**config.mk**
```make
export PLATFORM = asap7
export DESIGN_NAME = writeback
export DESIGN_NICKNAME = d
export VERILOG_FILES = /design/src/rtl/writeback_pkg.sv /design/src/rtl/writeback_load_ext.sv /design/src/rtl/writeback.sv
export SDC_FILE = /design/constraint.sdc
export NUM_CORES = 1
export LEC_CHECK = 0
export BUFFER_PORTS_ARGS = -buffer_cell BUFx2_ASAP7_75t_R
export CAP_MARGIN = 20
export CORE_MARGIN = 0.75
export CORE_UTILIZATION = 50
export CORNER = TC
export CTS_BUF_LIST = BUFx8_ASAP7_75t_R
export CTS_CLUSTER_DIAMETER = 20
export DETAILED_ROUTE_END_ITERATION = 7
export GPL_ROUTABILITY_DRIVEN = 0
export PLACE_DENSITY = 0.76
export SLEW_MARGIN = 30
export SYNTH_ARGS = -nofsm -noshare
export SYNTH_HDL_FRONTEND = slang
export SYNTH_HIERARCHICAL = 1
export SYNTH_MINIMUM_KEEP_SIZE = 0
export SYNTH_SLANG_ARGS = --single-unit
```
**constraint.sdc**
```tcl
# times in ps, capacitances in fF
create_clock -name clk -period 845 [get_ports clk]
set_input_delay 0 -clock clk [delete_from_list [all_inputs] [get_ports clk]]
set_output_delay 0 -clock clk [all_outputs]
set_load 10 [all_outputs]
```
**src/rtl/writeback_pkg.sv**
```systemverilog
// Shared encodings for the writeback stage: load funct3 values, error codes,
// FSM states, and the accept-time load legality check.
package writeback_pkg;

  localparam logic [2:0] F3_LB  = 3'b000;
  localparam logic [2:0] F3_LH  = 3'b001;
  localparam logic [2:0] F3_LW  = 3'b010;
  localparam logic [2:0] F3_LBU = 3'b100;
  localparam logic [2:0] F3_LHU = 3'b101;

  localparam logic [1:0] ERR_NONE     = 2'b00;
  localparam logic [1:0] ERR_MISALIGN = 2'b01;
  localparam logic [1:0] ERR_FUNCT3   = 2'b10;
  localparam logic [1:0] ERR_TIMEOUT  = 2'b11;

  localparam logic [4:0] REG_ZERO = 5'd0;

  typedef enum logic [0:0] {
    WB_IDLE      = 1'b0,
    WB_LOAD_WAIT = 1'b1
  } wb_state_e;

  // Illegal funct3 outranks misalignment.
  function automatic logic [1:0] load_check(input logic [2:0] f3, input logic [1:0] a);
    logic [1:0] code;
    code = ERR_NONE;
    case (f3)
      F3_LB, F3_LBU: code = ERR_NONE;
      F3_LH, F3_LHU: code = a[0] ? ERR_MISALIGN : ERR_NONE;
      F3_LW:         code = (a != 2'b00) ? ERR_MISALIGN : ERR_NONE;
      default:       code = ERR_FUNCT3;
    endcase
    return code;
  endfunction

endpackage

```
**src/rtl/writeback_load_ext.sv**
```systemverilog
// Load data extractor: picks the byte/half/word addressed by addr_lo and
// sign- or zero-extends it according to funct3. Purely combinational.
module writeback_load_ext
  import writeback_pkg::*;
#(
  parameter int W = 32
) (
  input  logic [2:0]   i_funct3,
  input  logic [1:0]   i_addr_lo,
  input  logic [W-1:0] i_word,
  output logic [W-1:0] o_val
);

  logic [7:0]  w_byte;
  logic [15:0] w_half;

  always_comb begin
    w_byte = 8'h00;
    case (i_addr_lo)
      2'd0:    w_byte = i_word[7:0];
      2'd1:    w_byte = i_word[15:8];
      2'd2:    w_byte = i_word[23:16];
      default: w_byte = i_word[31:24];
    endcase
    w_half = i_addr_lo[1] ? i_word[31:16] : i_word[15:0];
  end

  always_comb begin
    o_val = i_word;
    case (i_funct3)
      F3_LB:   o_val = {{(W-8){w_byte[7]}}, w_byte};
      F3_LBU:  o_val = {{(W-8){1'b0}}, w_byte};
      F3_LH:   o_val = {{(W-16){w_half[15]}}, w_half};
      F3_LHU:  o_val = {{(W-16){1'b0}}, w_half};
      default: o_val = i_word;
    endcase
  end

endmodule

```
**src/rtl/writeback.sv**
```systemverilog
// Final pipeline stage: sole register-file writer. Retires ALU results directly
// and loads after the memory response; flags bad or timed-out loads.
module writeback
  import writeback_pkg::*;
#(
  parameter int W       = 32,
  parameter int TIMEOUT = 16
) (
  input  logic         clk,
  input  logic         rst,
  input  logic         in_valid,
  output logic         in_ready,
  input  logic         in_is_load,
  input  logic [4:0]   in_rd,
  input  logic [2:0]   in_funct3,
  input  logic [1:0]   in_addr_lo,
  input  logic [W-1:0] in_result,
  input  logic         mem_rvalid,
  input  logic [W-1:0] mem_rdata,
  output logic         wen,
  output logic [4:0]   rd,
  output logic [W-1:0] rd_val,
  output logic         err,
  output logic [1:0]   err_code,
  output logic [31:0]  retire_cnt,
  output wb_state_e    o_dbg_state
);

  // Handshake: a transfer happens on a posedge where in_valid && in_ready;
  // in_ready is high only in IDLE, so at most one instruction is in flight.

  localparam int CW = $clog2(TIMEOUT) + 1;

  wb_state_e      r_state, w_next_state;
  logic [2:0]     r_f3;
  logic [1:0]     r_addr;
  logic [4:0]     r_ld_rd;
  logic [CW-1:0]  r_tcnt, w_tcnt;
  logic           r_wen, w_wen;
  logic [4:0]     r_rd, w_rd;
  logic [W-1:0]   r_rd_val, w_rd_val;
  logic           r_err, w_err;
  logic [1:0]     r_err_code, w_err_code;
  logic [31:0]    r_retire_cnt, w_retire_cnt;
  logic           w_latch;
  logic [1:0]     w_chk;
  logic [W-1:0]   w_ext;

  writeback_load_ext #(.W(W)) u_load_ext (
    .i_funct3  (r_f3),
    .i_addr_lo (r_addr),
    .i_word    (mem_rdata),
    .o_val     (w_ext)
  );

  assign in_ready    = (r_state == WB_IDLE);
  assign wen         = r_wen;
  assign rd          = r_rd;
  assign rd_val      = r_rd_val;
  assign err         = r_err;
  assign err_code    = r_err_code;
  assign retire_cnt  = r_retire_cnt;
  assign o_dbg_state = r_state;

  always_comb begin
    w_next_state = r_state;
    w_tcnt       = r_tcnt;
    w_wen        = 1'b0;
    w_rd         = r_rd;
    w_rd_val     = r_rd_val;
    w_err        = 1'b0;
    w_err_code   = r_err_code;
    w_retire_cnt = r_retire_cnt;
    w_latch      = 1'b0;
    w_chk        = load_check(in_funct3, in_addr_lo);
    case (r_state)
      WB_IDLE: begin
        if (in_valid) begin
          if (!in_is_load) begin
            w_wen        = (in_rd != REG_ZERO);
            w_retire_cnt = r_retire_cnt + 32'd1;
            if (in_rd != REG_ZERO) begin
              w_rd     = in_rd;
              w_rd_val = in_result;
            end
          end else if (w_chk != ERR_NONE) begin
            w_err      = 1'b1;
            w_err_code = w_chk;
          end else begin
            w_latch      = 1'b1;
            w_tcnt       = '0;
            w_next_state = WB_LOAD_WAIT;
          end
        end
      end
      WB_LOAD_WAIT: begin
        // A response on the final allowed cycle still completes normally.
        if (mem_rvalid) begin
          w_wen        = (r_ld_rd != REG_ZERO);
          w_retire_cnt = r_retire_cnt + 32'd1;
          w_next_state = WB_IDLE;
          if (r_ld_rd != REG_ZERO) begin
            w_rd     = r_ld_rd;
            w_rd_val = w_ext;
          end
        end else if (r_tcnt == CW'(TIMEOUT - 1)) begin
          w_err        = 1'b1;
          w_err_code   = ERR_TIMEOUT;
          w_next_state = WB_IDLE;
        end else begin
          w_tcnt = r_tcnt + CW'(1);
        end
      end
      default: w_next_state = WB_IDLE;
    endcase
  end

  always_ff @(posedge clk) begin
    if (rst) begin
      r_state      <= WB_IDLE;
      r_f3         <= 3'b000;
      r_addr       <= 2'b00;
      r_ld_rd      <= 5'd0;
      r_tcnt       <= '0;
      r_wen        <= 1'b0;
      r_rd         <= 5'd0;
      r_rd_val     <= '0;
      r_err        <= 1'b0;
      r_err_code   <= 2'b00;
      r_retire_cnt <= 32'd0;
    end else begin
      r_state      <= w_next_state;
      r_tcnt       <= w_tcnt;
      r_wen        <= w_wen;
      r_rd         <= w_rd;
      r_rd_val     <= w_rd_val;
      r_err        <= w_err;
      r_err_code   <= w_err_code;
      r_retire_cnt <= w_retire_cnt;
      if (w_latch) begin
        r_f3    <= in_funct3;
        r_addr  <= in_addr_lo;
        r_ld_rd <= in_rd;
      end
    end
  end

endmodule

```
==> results.cfg, run 1 <==
[synth]
async_flop_share = 0
synthDistinctLibCells = 42
syn_inst = 675
netlist_area_um2 = 82.0
ys.flop_type = DFFHQNx1
syn_nets = 754
yosys.area_share.simple = 0.241
synth_compound_gate_area_share = 0.322
avgSynthCellArea_um2 = 0.122
synth_fa_ha_area_frac = 0
ys_seq_area_frac = 0.316
synth_comb_area_leader = compound AO/OA/AOI/OAI gates
ys_warn_count = 33
synth-seq-cells = 89
synth_xor_area_frac = 0.0117

[power_and_ir_drop]
leakage_nw = 86.7
p_switching_mw = 0.0930
power_frac_seq = 0.439
swShare = 0.304
pwr-share-comb = 0.284
cellPowerDensity_nw_per_um2 = 3190
cellInternalPower_mw = 0.213
vdd_drop_max_uv = 1330
fin_total_pwr_mw = 0.307
p_clk_frac = 0.278

[critical_path]
crit_arrival_ps = 482
cp.buffers_inverters = 2
worstPathCellList = BUFx3, INVx3, NAND2x1, AO211x2, OA31x2, OA21x2
path_delay_family = compound AO/OA/AOI/OAI gates
ff2ff_path_depth = 6
path_max_fanout = 52
max_stage_delay_ps = 73
reg2reg_to = retire_cnt[19]
reg2reg_slack_ps = 407
worstPathRequired_ps = 889
startpoint_type = flip-flop
cp_slowest_cell = AO211x2
critical_path_class = reg -> reg
cp-end-kind = flip-flop
r2r_start = o_dbg_state

[place]
placed_cells = 873
dp_hpwl_um = 1430
preCtsSetupSlack_ps = 430
place_area_um2 = 92.2
numPortBuffers = 153

[clocking]
cts_max_level = 3
clkSlewWorstSetupHoldPaths_ps = 17
cts.sinks = 89
cts_tree = built
clockBufferDepth = 2
ctsRootBufferMaster = BUFx8
insertion_delay_ps = 54
cts_setup_buffers = 0
cts_buffers = 9

[min_path]
hp-class = in -> reg
whs_path_depth = 3
hp-start = rst
min_to = err_code[1]

[route]
avgRoutedWirePerCell_um = 2.13
m2_length_um = 730
vias_per_cell = 7.51
vias = 6853
drc = 0
wl_m4_um = 209
dr_wl_m3_um = 946
drt.antenna.violating_nets = 0
totalWireLength_um = 1940
first_iter_violations = 232
drt_pass1_iterations = 5

[global_route]
grt_max_degree = 53
gr-usage-m4 = 0.0397
use_m2 = 0.250
grt_pass1_vias = 6467
grt_overflow_total = 0
grt_usage = 0.114
grt_pass1_wl_um = 3080
busiest_layer = M2
use_m3 = 0.232

[sta]
setup_violations = 0
clock_skew_ps = 3.37
hold_ws_ps = 3.08
fmax_mhz = 2280
worstMarginPinSlew_ps = 213
finalSetupTns_ps = 0
finalCritPeriodShare = 0.519
drv_slew = 0
final.setup.worst_slack_ps = 407
rsz0062_at_grt = false
min_period_ps = 438
max_slew_margin = 0.334
hold_viol = 0

[final_layout]
drive_gt1_frac = 0.480
nNetsFinal = 894
final_util = 0.592
stdcell_count = 913
syn_to_final_growth_pct = 17.1
fin_area_um2 = 96.1
diodes = 0

[floorplan]
die_area_um2 = 205
ioPinCount = 154
rows = 47
start_util = 0.505
die_w_um = 14.3
coreArea_um2 = 162
die_h_um = 14.3

[outcome]
outcome = completed

[job]
cap_violations = 0
[worst reg2reg max path: stages (launching register included)]
cell      delay (ps)
DFFHQNx2          58
BUFx3             65
INVx3             88
NAND2x1           67
AO211x2           74
OA31x2            55
OA21x2            21
[registers in the layout (all words and copies together) (netlist names)]
| register | cells |
|---|---|
| wen | 1 |
| err | 1 |
| retire_cnt | 32 |
| r_tcnt | 5 |
| o_dbg_state | 1 |
| r_addr | 2 |
| r_f3 | 3 |
| rd_val | 32 |
| r_ld_rd | 5 |
| err_code | 2 |
| rd | 5 |
[cell usage after synthesis, drive strengths merged (11+ instances only)]
| cell type | count | area [µm²] |
|---|---|---|
| INV | 95 | 4.21 |
| AND2 | 53 | 4.64 |
| AO22 | 11 | 1.44 |
| OA31 | 11 | 2.41 |
| OA21 | 37 | 3.78 |
| OA211 | 58 | 6.77 |
| AND3 | 18 | 1.72 |
| OR2 | 13 | 1.25 |
| DFFHQN | 89 | 26.0 |
| AO221 | 32 | 4.67 |
| NAND2 | 22 | 1.98 |
| OR3 | 52 | 4.56 |
| AO21 | 52 | 4.55 |
| BUF | 55 | 4.69 |
| NOR2 | 18 | 1.63 |
[power by group through the flow]
stage | clock [mW] | sequential (mW) | combinational, mW
CTS | 0.0853 | 0.135 | 0.0868
finish | 0.0851 | 0.135 | 0.0869
global route | 0.0892 | 0.135 | 0.0900
floorplan | 0 | 0.139 | 0.0683
detailed placement | 0 | 0.139 | 0.0845
global placement | 0 | 0.139 | 0.0829
[repair_timing]
| item | in CTS | in global routing |
|---|---|---|
| hold buffers | 25 | 0 |
| resized for setup | 0 | 0 |
| endpoints found under the hold margin | 22 | 0 |
[final cells by class]
type | instances | area (µm²)
tap | 94 | 2.74
timing repair buffer | 184 | 13.9
fill | 871 | 66.3
multi-input combinational | 436 | 47.2
clock buffer | 10 | 1.75
inverter | 95 | 4.23
clock inverter | 5 | 0.292
sequential | 89 | 26.0
[how the worst max path moves through the flow]
stage                           start              to  slack (ps)  cells past startpoint
after global routing      o_dbg_state  retire_cnt[24]         396                      6
final                     o_dbg_state  retire_cnt[19]         407                      6
after floorplan           o_dbg_state  retire_cnt[23]         533                      7
after CTS                     r_f3[1]      rd_val[25]         427                      7
after detailed placement  o_dbg_state  retire_cnt[19]         430                      6
after global placement    o_dbg_state  retire_cnt[19]         432                      6
[logic make-up (layout without fill, tap and decap cells)]
family,after synthesis,in the layout
XOR/XNOR,6,6
AO/OA/AOI/OAI,220,220
buffers and inverters,150,294
AND/OR/NAND/NOR,210,210
flip-flops,89,89
[cell usage in the layout (no fill, tap or decap), drive strengths merged, types with 2 or more instances in the layout]
| cell | synthesis | layout |
|---|---|---|
| BUF | 55 | 194 |
| INV | 95 | 100 |
| DFFHQN | 89 | 89 |
| OA211 | 58 | 58 |
| AND2 | 53 | 53 |
| AO21 | 52 | 52 |
| OR3 | 52 | 52 |
| OA21 | 37 | 37 |
| AO221 | 32 | 32 |
| NAND2 | 22 | 22 |
| NOR2 | 18 | 18 |
| AND3 | 18 | 18 |
| OR2 | 13 | 13 |
| OA31 | 11 | 11 |
| AO22 | 11 | 11 |
| AND4 | 10 | 10 |
| OAI21 | 8 | 8 |
| OR4 | 7 | 7 |
| XNOR2 | 6 | 6 |
| AND5 | 6 | 6 |
| OR5 | 5 | 5 |
| NOR3 | 5 | 5 |
| OA22 | 3 | 3 |
| AOI21 | 2 | 2 |
| AOI211 | 2 | 2 |
| AO31 | 2 | 2 |
[per-layer routing]
layer  up-vias  share of wire
M3         501           0.49
M6           0              0
M4          78           0.11
M7           -              0
M1        2673              -
M5           0          0.030
M2        3601           0.38
Power figures use the tool's default switching activity.
==> run 2: changes to the inputs <==
PLACE_DENSITY = 0.79   (was 0.76)
clock period = 400 ps   (was 845 ps; I/O delays follow)
==> run 2 against run 1 <==
Effect of this change: flip-flop and latch count did not move; routed wire length rose by 0.36%; utilization increased by 0.44 points; hold slack better by 1.3 ps; first-iteration DRC count up 86%; clock-buffer cell count increased by 1; clock skew rose by 0.70 ps; via count grew 1.4%; non-clock buffer count is 8 higher; clock power grew 140%; critical path type unchanged; highest routed layer unchanged.
==> results.cfg, run 2 (synthesized netlist as in run 1, its figures left out) <==
[power_and_ir_drop]
power_frac_seq = 0.425
swShare = 0.308
cellPowerDensity_nw_per_um2 = 6890
cellInternalPower_mw = 0.462
fin_total_pwr_mw = 0.667
pwr-share-comb = 0.275
vdd_drop_max_uv = 1970
p_switching_mw = 0.205
leakage_nw = 88.1
p_clk_frac = 0.300

[sta]
setup_violations = 0
min_period_ps = 338
finalSetupTns_ps = 0
rsz0062_at_grt = false
drv_slew = 0
hold_ws_ps = 4.40
max_slew_margin = 0.641
finalCritPeriodShare = 0.846
hold_viol = 0
worstMarginPinSlew_ps = 115
fmax_mhz = 2960
clock_skew_ps = 4.08

[critical_path]
critical_path_class = reg -> reg
max_stage_delay_ps = 58
worstPathCellList = INVx1, INVx2, BUFx3, AO21x1, AND3x2, AO221x1, AO21x1, OA211x2
cp_slowest_cell = DFFHQNx1
path_max_fanout = 20
cp.buffers_inverters = 3
path_delay_family = buffers and inverters
worstPathRequired_ps = 443
crit_top_cell = AO21x1
cp-end-kind = flip-flop
crit_arrival_ps = 381
startpoint_type = flip-flop

[final_layout]
regArea_um2 = 26.0
nNetsFinal = 902
stdcell_count = 922
num-fill-cells = 863
drive_gt1_frac = 0.488
final_cell_mix = BUFx2 (179), INVx1 (91), DFFHQNx1 (88), OA211x2 (58), AND2x2 (53)
syn_to_final_growth_pct = 18.0
multi_input_area_um2 = 47.2
final_common_cell = BUFx2
diodes = 0
final_util = 0.596

[global_route]
grt_pass1_wl_um = 3100
grt_usage = 0.115
grt_overflow_total = 0
grt_pass1_vias = 6476
grt_max_degree = 48

[route]
wl_m4_um = 247
avgRoutedWirePerCell_um = 2.12
drc = 0
vias = 6946
m2_length_um = 698
drt.antenna.violating_nets = 0
first_iter_violations = 432
dr_wl_m3_um = 938
totalWireLength_um = 1950
vias_per_cell = 7.53
drt_pass1_iterations = 5

[clocking]
cts_resized = 0
cts.sinks = 89
cts_tree = built
cts_max_level = 3
insertion_delay_ps = 56
clockBufferDepth = 2
clkSlewWorstSetupHoldPaths_ps = 18
cts_buffers = 9
ctsRootBufferMaster = BUFx8

[place]
dp_hpwl_um = 1430
placed_cells = 880
numPortBuffers = 153

[floorplan]
start_util = 0.505
die_area_um2 = 205
die_w_um = 14.3
die_h_um = 14.3
rows = 47
ioPinCount = 154
coreArea_um2 = 162

[job]
cap_violations = 0

[min_path]
hp-class = in -> reg

[outcome]
outcome = completed
## run 2: power groups by stage
stage / Sequential (mW) / Combinational (mW) / Clock (mW)
finish: 0.284 / 0.183 / 0.200
global route: 0.284 / 0.190 / 0.210
CTS: 0.284 / 0.183 / 0.202
detailed placement: 0.294 / 0.178 / 0
global placement: 0.294 / 0.177 / 0
floorplan: 0.293 / 0.144 / 0
## run 2: stage by stage
stage | setup WS [ps] | instance area, µm²
6_report | 61.6 | 96.8
5_1_grt | 50.2 | 96.8
4_1_cts | 65.4 | 96.8
3_5_place_dp | 65.2 | 92.5
3_3_place_gp | 73.4 | 92.5
2_1_floorplan | 88.4 | 82.0
## run 2: worst paths after layout
check	start	endpoint	slack, ps	cells past startpoint
max reg2reg	r_addr[1]	rd_val[19]	62	8
min reg2reg	r_tcnt[3]	r_tcnt[3]	53	1
min	rst	rd[2]	4	3
max	r_addr[1]	rd_val[19]	62	8
## run 2: cell type report
| type | count | share of cell area |
|---|---|---|
| sequential | 89 | 0.268 |
| clock buffer | 11 | 0.0199 |
| inverter | 95 | 0.0437 |
| multi-input combinational | 436 | 0.487 |
| timing repair buffer | 192 | 0.148 |
| clock inverter | 5 | 0.00482 |
| tap | 94 | 0.0283 |
## run 2: what timing repair did
action                                 in CTS  in global routing
hold buffers                               26                  0
setup buffers                               0                  0
endpoints found under the hold margin      23                  0
setup endpoints to repair                   0                  0
## run 2: tightest hold or removal path, delay by kind of cell
kind,cells,cell delay (ps)
buffers and inverters,2,52
and+or+nand+nor,1,20
## run 2: metal layers
metal	track usage	up-vias	share of wire
M1	-	2690	-
M2	0.260	3577	0.36
M3	0.231	578	0.48
M4	0.0392	101	0.13
M5	0.0301	0	0.034
M6	0	0	0
M7	0	-	0
